**config.mk**
```make
export PLATFORM = ihp-sg13g2
export DESIGN_NAME = cache_arbiter
export DESIGN_NICKNAME = d
export VERILOG_FILES = /design/src/rtl/cache_arb_pkg.sv /design/src/rtl/cache_arbiter_rr_pick.sv /design/src/rtl/cache_arbiter.sv
export SDC_FILE = /design/constraint.sdc
export NUM_CORES = 1
export LEC_CHECK = 0
export BUFFER_PORTS_ARGS = -buffer_cell sg13g2_buf_2
export CORE_MARGIN = 20
export CORE_UTILIZATION = 53
export CTS_BUF_LIST = sg13g2_buf_4 sg13g2_buf_8 sg13g2_buf_16
export DETAILED_ROUTE_END_ITERATION = 8
export PLACE_DENSITY = 0.95
export RECOVER_POWER = 100
export SLEW_MARGIN = 40
export SYNTH_ARGS = -nofsm -noshare
export SYNTH_HDL_FRONTEND = slang
export SYNTH_SLANG_ARGS = --single-unit
```
**constraint.sdc**
```tcl
create_clock -name clk -period 2.6 [get_ports clk]
set_clock_uncertainty 0.1 [all_clocks]
set_input_delay 0.78 -clock clk [delete_from_list [all_inputs] [get_ports clk]]
set_output_delay 0.78 -clock clk [all_outputs]
set_load 0.02 [all_outputs]
```
**src/rtl/cache_arb_pkg.sv**
```systemverilog
// Shared types and constants for the cache lookup arbiter.
package cache_arb_pkg;

  localparam int WORD_W = 32;

  typedef enum logic [1:0] {
    ARB_IDLE,
    ARB_WAIT,
    ARB_RESP
  } arb_state_t;

endpackage

```
**src/rtl/cache_arbiter_rr_pick.sv**
```systemverilog
// Round-robin picker: first requester set, scanning upward from last_i+1 and wrapping.
module rr_pick
  import cache_arb_pkg::*;
#(
  parameter int N_REQ = 2
) (
  input  logic [N_REQ-1:0]         req_i,
  input  logic [$clog2(N_REQ)-1:0] last_i,
  output logic [$clog2(N_REQ)-1:0] grant_o,
  output logic                     any_o
);

  localparam int IDX_W = $clog2(N_REQ);

  // Scan from the farthest offset down so the nearest requester after last_i wins.
  always_comb begin
    grant_o = '0;
    any_o   = 1'b0;
    for (int off = N_REQ; off >= 1; off--) begin
      if (req_i[(int'(last_i) + off) % N_REQ]) begin
        grant_o = IDX_W'((int'(last_i) + off) % N_REQ);
        any_o   = 1'b1;
      end
    end
  end

endmodule

```
**src/rtl/cache_arbiter.sv**
```systemverilog
// Round-robin arbiter sharing one cache lookup port; optional WAIT timeout abort
// is enabled by defining CACHE_ARB_TIMEOUT_EN.
//
// state    | meaning
// ARB_IDLE | no lookup in flight, arbitrate and accept
// ARB_WAIT | cache_miss high, waiting for cache_done (or timeout)
// ARB_RESP | one-cycle response strobe to the granted requester
module cache_arbiter
  import cache_arb_pkg::*;
#(
  parameter int N_REQ       = 2,
  parameter int ADDR_LENGTH = 10,
  parameter int TIMEOUT     = 64
) (
  input  logic                         clk,
  input  logic                         reset,
  input  logic [N_REQ-1:0]             req_valid,
  input  logic [N_REQ*ADDR_LENGTH-1:0] req_addr,
  output logic [N_REQ-1:0]             req_ready,
  output logic [N_REQ-1:0]             rsp_valid,
  output logic [WORD_W-1:0]            rsp_data,
  output logic                         rsp_err,
  output logic                         cache_miss,
  output logic [ADDR_LENGTH-1:0]       cache_addr,
  input  logic                         cache_done,
  input  logic [WORD_W-1:0]            cache_data,
  output logic                         busy
);

  localparam int IDX_W = $clog2(N_REQ);

  if (N_REQ < 2 || TIMEOUT < 2) begin : g_param_check
    $error("cache_arbiter: N_REQ must be >= 2 and TIMEOUT >= 2");
  end

  arb_state_t             state_q, state_d;
  logic [IDX_W-1:0]       grant_q, grant_d;
  logic [IDX_W-1:0]       last_q, last_d;
  logic [ADDR_LENGTH-1:0] addr_q, addr_d;
  logic [WORD_W-1:0]      data_q, data_d;
  logic [IDX_W-1:0]       pick;
  logic                   any_req;

`ifdef CACHE_ARB_TIMEOUT_EN
  localparam int CNT_W = $clog2(TIMEOUT + 1);
  logic [CNT_W-1:0] cnt_q, cnt_d;
  logic             err_q, err_d;
  logic             timeout;
  assign timeout = (cnt_q == CNT_W'(TIMEOUT - 1));
  assign rsp_err = err_q;
`else
  assign rsp_err = 1'b0;
`endif

  rr_pick #(.N_REQ(N_REQ)) u_pick (
    .req_i   (req_valid),
    .last_i  (last_q),
    .grant_o (pick),
    .any_o   (any_req)
  );

  always_comb begin
    state_d   = state_q;
    grant_d   = grant_q;
    last_d    = last_q;
    addr_d    = addr_q;
    data_d    = data_q;
    req_ready = '0;
`ifdef CACHE_ARB_TIMEOUT_EN
    cnt_d     = cnt_q;
    err_d     = err_q;
`endif
    unique case (state_q)
      ARB_IDLE: begin
        if (any_req) begin
          req_ready[pick] = 1'b1;
          grant_d         = pick;
          addr_d          = req_addr[int'(pick)*ADDR_LENGTH +: ADDR_LENGTH];
          state_d         = ARB_WAIT;
`ifdef CACHE_ARB_TIMEOUT_EN
          cnt_d           = '0;
`endif
        end
      end
      ARB_WAIT: begin
`ifdef CACHE_ARB_TIMEOUT_EN
        cnt_d = cnt_q + CNT_W'(1);
`endif
        // cache_done takes precedence over a timeout in the same cycle.
        if (cache_done) begin
          data_d  = cache_data;
          state_d = ARB_RESP;
`ifdef CACHE_ARB_TIMEOUT_EN
          err_d   = 1'b0;
        end else if (timeout) begin
          data_d  = '0;
          err_d   = 1'b1;
          state_d = ARB_RESP;
`endif
        end
      end
      ARB_RESP: begin
        last_d  = grant_q;
        state_d = ARB_IDLE;
      end
      default: state_d = ARB_IDLE;
    endcase
  end

  always_ff @(posedge clk) begin
    if (!reset) begin
      state_q <= ARB_IDLE;
      grant_q <= '0;
      last_q  <= IDX_W'(N_REQ - 1);
      addr_q  <= '0;
      data_q  <= '0;
`ifdef CACHE_ARB_TIMEOUT_EN
      cnt_q   <= '0;
      err_q   <= 1'b0;
`endif
    end else begin
      state_q <= state_d;
      grant_q <= grant_d;
      last_q  <= last_d;
      addr_q  <= addr_d;
      data_q  <= data_d;
`ifdef CACHE_ARB_TIMEOUT_EN
      cnt_q   <= cnt_d;
      err_q   <= err_d;
`endif
    end
  end

  always_comb begin
    rsp_valid = '0;
    if (state_q == ARB_RESP) rsp_valid[grant_q] = 1'b1;
  end

  assign cache_miss = (state_q == ARB_WAIT);
  assign cache_addr = addr_q;
  assign rsp_data   = data_q;
  assign busy       = (state_q != ARB_IDLE);

endmodule

```
# [Word level (Yosys, flattened, before mapping)]
# Index checks and enable logic that the tools add are counted.
# Widths: inputs -> output; s select.
[word_totals] ff_bits=46 latch_bits=0 mem_bits_rw=0 rom_bits=0 inputBits=57 output_inout_bits=49 wordCells=48 memories=0
[op_classes] add_sub_neg=2 mul=1 div=0 magnitude_cmp=6 n_eq_ne=4 shifts=1 mux=20 bitwise=2 reduce_logical=7
[ops] cell="$shiftx 20x6->10" count=1
[ops] cell="$mux 1" count=12
[ops] cell="$mux 2" count=5
[ops] cell="$lt 2x3->1 const B" count=2
[ops] cell="$reduce_and 2->1" count=3
[ops] cell="$lt 1x2->1 const B" count=2
[ops] cell="$mul 1x3->4 const B" count=1
[ops] cell="$pmux 2 s2" count=1
[ops] cell="$add 1x1->1 const B" count=2
[ops] cell="$and 1x1->1 const A" count=2
[ops] cell="$demux 1 s1" count=2
[ops] cell="$eq 2x1->1 const B" count=1
[ops] cell="$eq 2x2->1 const B" count=1
[ops] cell="$ge 1x1->1 const B" count=2
[ops] cell="$logic_and 1x1->1" count=2
[ops] cell="$logic_not 2->1" count=1
[ops] cell="$ne 2x1->1 const B" count=1
[ops] cell="$ne 2x2->1 const B" count=1
[ops] cell="$reduce_bool 2->1" count=1

# [Logic depth before layout (Yosys ltp)]
[logic_depth] depth_word=13 ltp_mapped=6 ltp_nobuf=4

# [Modules after synthesis]
# From an unflattened synthesis, not the netlist that was laid out.
[hier_totals] hier_cells=241 area_unflattened_um2=4213.0
[by_module_without_submodules] module="cache_arbiter" n_inst=1 cells_each=238 area_each_um2=4189.4 seq_area_each_um2=2253.5
[by_module_without_submodules] module="rr_pick" n_inst=1 cells_each=3 area_each_um2=23.6 seq_area_each_um2=0.0

# [Least setup slack after synthesis]
# OpenSTA, ideal clock, no wires.
[synth_path] path_type="input port to output port" start="input port req_valid[1]" end="output port req_ready[0]" arrival_time_ns=1.065 required_time_ns=1.720 path_slack_ns=0.655 stages=3 n_path_buf=1 path_cell_list="nand2b_1 > and3_2 > buf_4"
[synth_via] elab_chain_len=11 elab_cells_between_ends=17 classes_between="order compare: 2; mux: 14; reduce/logical: 1"
[synth_lines] item="from (decl)" line_no="cache_arbiter.sv:17" rtl="input logic [N_REQ-1:0] req_valid,"
[synth_lines] item="$mux 1 (not written as such) (3 in a row)" line_no="cache_arbiter_rr_pick.sv:20" rtl="if (req_i[(int'(last_i) + off) % N_REQ]) begin"
[synth_lines] item="$mux 1 (2 in a row)" line_no="cache_arbiter_rr_pick.sv:20"
[synth_lines] item="$lt 1x2->1 (not written as such) / $ge 1x1->1 (equally long branches)" line_no="cache_arbiter.sv:76" rtl="req_ready[pick] = 1'b1;"
[synth_lines] item="$logic_and 1x1->1 (not written as such)" line_no="cache_arbiter.sv:76"
[synth_lines] item="$mux 1 (not written as such)" line_no="cache_arbiter.sv:76"
[synth_lines] item="$demux 1 s1" line_no="cache_arbiter.sv:76"
[synth_lines] item="$mux 2 (*)" line_no="cache_arbiter.sv:75" rtl="if (any_req) begin"
[synth_lines] item="$mux 2 (*)" line_no="cache_arbiter.sv:73" rtl="unique case (state_q)"
[synth_lines] item="to (decl)" line_no="cache_arbiter.sv:19" rtl="output logic [N_REQ-1:0] req_ready,"
# Every way passes the cells marked *; elsewhere a longest branch is shown, timed or not. The select of a mux whose other input is x is not followed.

# [Worst setup path after layout]
[layout_path] start="input port req_valid[0]" end="output port req_ready[1]"
# Same word-level chain as after synthesis.

==> implementation parameters <==
Parameter                              Value

Critical path
  Endpoint required time on the critical path ... 1.72 ns
  Critical Path Fanout Max ... 5
  Setup slack of the worst register-to-register path ... 0.96 ns
  Setup crit start kind ... primary input
  Worst flop-to-flop path endpoint ... rsp_data[29]
  Reg2Reg Depth ... 7
  Category of the most critical setup path ... primary input to output pin
  Launch point of the worst reg-to-reg path ... state_q[0]
  CP arrival ... between 1 and 1.5 ns
  Type of element capturing the critical path ... output pin

Pwr
  Static leakage power ... 0.145 uW
  Maximum ir drop on the vdd rail ... approximately 1.8 mV
  Total power density per cell area ... 279 nW/um^2

Clock network
  CTS Hold Bufs ... 0
  Sinks on the clock net ... 46
  Maximum clock insertion buffer count ... 2
  Total clock buffers created by CTS ... 9
  Post-CTS setup buffer count ... 0
  Cell at the root of the clock tree ... buf_4
  # resized after CTS ... 0
  Clock transition at the register clock pins on the worst setup and hold paths after CTS ... 0.04 ns
  TritonCTS clock tree ... built
  Clock insertion delay at the later pin of the skew report ... 0.23 ns
  Number of levels in the clock H-tree ... 3

Cells and area
  Number of diodes added for antenna fixing ... 0
  Number of nets in the finished design ... 440
  Count of placed standard cells in the final layout, fillers left out ... 383
  Area growth syn-to-layout ... 29.2%
  Fillcell total ... 368
  Layout cell share with drive strength beyond 1 ... 26.6%
  Final Core Density ... 72.5%

Hold path
  Path class of the lowest-slack min-delay path ... register to register
  Number of stages on the worst hold path ... 1
  Capture endpoint of the worst hold path ... state_q[0]
  Source of the worst hold timing path ... state_q[1]

Synthesis
  Fraction of the yosys area taken by sequential cells ... a little under three fifths
  Synthesized instance count ... 216
  Cell area after synthesis ... 4050 sq um
  Flop and latch count out of synthesis ... 46
  Yosys warning total ... 1
  Mean cell area of the mapped netlist ... 18.8 sq um
  Netlist cell types ... 23

Routing
  Count of routing violations after the opening detailed-route iteration ... 118
  Detail-routed via count per cell ... about 5.1
  Number of iterations in the first detailed-routing pass ... 4
  Wirelength per Cell ... between 20 and 25 microns
  Number of nets with antenna violations after detailed routing ... 0
  Detailed-route wire length ... 9270 microns
  Detailed-route via count ... 1,946
  Final routed DRC violation total ... 0

Placement
  Worst slack at placement ... 0.531 ns
  DP Wirelength ... 7920 microns
  Number of cells in the design after placement ... 372
  Final RePlAce weighted congestion ... 0.532
  Total of buffers placed on input and output ports ... 104

STA
  Post-route setup TNS ... 0 ns
  Actual transition at the worst max-transition pin ... 0.251 ns
  Pins over their fanout limit ... 0
  Final worst-path setup slack ... 0.464 ns
  Minimum period implied by the final worst setup slack ... about 2.1 ns
  Headroom to the max-slew limit ... 90.0%
  Final-report max-slew violation count ... 0
  Final hold violation count ... 0
  Fmax ... between 400 and 500 MHz
  Crit share post-route ... 82.1%
  RSZ-0062 raised after global routing ... false
  Setup-failing EPs final ... 0

Floorplanning
  Well-Tap Cells ... 0
  Number of ports placed on the die boundary ... 106
  Horizontal die dimension ... 127 microns
  Placeable core area ... slightly above 7000 sq um
  Initial core utilization ... 56.1%
  FP Rows ... 22
  Total Die Area ... around 16,000 sq um
  Die height ... 127 microns

Global routing
  GRT Util Overall ... 7.95%
  Global-route wire length before repair ... 13,800 microns
  Initial antenna violation count ... 0
  Total gr overflow ... 0
  Largest net degree at the start of global routing ... 9
  Number of global-route vias before repair ... slightly above 2,000

Job
  Number of max-cap violations ... 0

Outcome
  Run status ... complete, no violations
synth_stat cells, drive strengths merged:
cell type | instances | area, sq um
nor4 | 1 | 10.9
tiehi | 1 | 7.26
nor2 | 6 | 47.2
and3 | 2 | 25.4
nor2b | 1 | 12.7
inv | 3 | 16.3
nor3 | 1 | 9.07
dfrbpq | 46 | 2250
and2 | 1 | 9.07
a21oi | 44 | 557
nand2 | 45 | 435
nand2b | 2 | 18.1
a22oi | 10 | 108
tielo | 1 | 7.26
buf | 19 | 236
o21ai | 1 | 9.07
nand3 | 32 | 290
report_power, final:
part | internal [uW] | total, uW | switching [uW]
Combinational | 63.8 | 174 | 110
Clock | 129 | 274 | 145
Sequential | 1000 | 1010 | 12.8
Total | 1190 | 1460 | 267
how the worst max path moves through the flow:
| stage | start | end | slack (ns) | cells past startpoint |
|---|---|---|---|---|
| 3_3_place_gp | req_valid[0] | req_ready[1] | 0.54 | 4 |
| 3_5_place_dp | req_valid[0] | req_ready[1] | 0.53 | 4 |
| 2_1_floorplan | req_valid[1] | req_ready[0] | 0.66 | 3 |
| 5_1_grt | req_valid[0] | req_ready[1] | 0.42 | 4 |
| 4_1_cts | req_valid[0] | req_ready[1] | 0.53 | 4 |
| 6_report | req_valid[0] | req_ready[1] | 0.46 | 4 |
state kept, by name (all words and copies together) (netlist names):
signal,count
rsp_data,32
last_q,1
grant_q,1
state_q,2
cache_addr,10
per-stage QoR:
step | total power, uW | hold WS, ns | area, sq um
after global routing | 1510 | 0.212 | 5240
after global placement | 1210 | 0.187 | 5280
after floorplan | 1140 | 0.193 | 4380
final | 1460 | 0.201 | 5240
after CTS | 1480 | 0.201 | 5420
after detailed placement | 1210 | 0.189 | 5280
worst max-delay path, stage by stage:
cell,delay [ns]
buf_1,0.09
nand2_1,0.05
and3_1,0.19
buf_1,0.15
kinds of logic (layout without fill, tap and decap cells):
logic type / count (synthesis) / after routing / share of synthesized area (%)
and+or+nand+nor: 91 / 91 / 21.2
AOI/OAI and AO/OA: 55 / 55 / 16.6
DFF: 46 / 46 / 55.6
buffers and inverters: 22 / 144 / 6.22
other: 2 / 47 / 0.358
placed cells by master, fill, tap and decap left out:
master | synthesis | routed
buf_1 | 8 | 76
buf_2 | 5 | 54
dfrbpq_1 | 46 | 46
tiehi | 1 | 46
nand2_1 | 15 | 33
nand3_1 | 32 | 32
a21oi_2 | 29 | 26
a21oi_1 | 15 | 18
nand2_2 | 30 | 12
a22oi_1 | 10 | 10
buf_4 | 1 | 9
nor2_1 | 5 | 6
inv_1 | 3 | 5
nand2b_1 | 2 | 2
nor2b_1 | 0 | 1
and3_2 | 2 | 1
and3_1 | 0 | 1
o21ai_1 | 1 | 1
and2_1 | 1 | 1
nor3_1 | 1 | 1
nor4_1 | 1 | 1
tielo | 1 | 1
metal layers:
metal   vias up  GRT usage, %  wire (microns)
Metal1     1066             -               -
Metal2      851          22.2            5250
Metal3       29          11.0            3880
Metal4        0             0             142
Metal5        -             0               0
final cells by class:
class | count | area (sq um) | share of cell area, %
Sequential cell | 46 | 2250 | 43.0
Multi-Input combinational cell | 146 | 1440 | 27.6
Timing Repair Buffer | 130 | 1040 | 19.9
Tie cell | 47 | 341 | 6.51
Clock buffer | 9 | 131 | 2.49
Inverter | 3 | 16.3 | 0.312
Clock inverter | 2 | 10.9 | 0.208
Power figures use the tool's default switching activity.
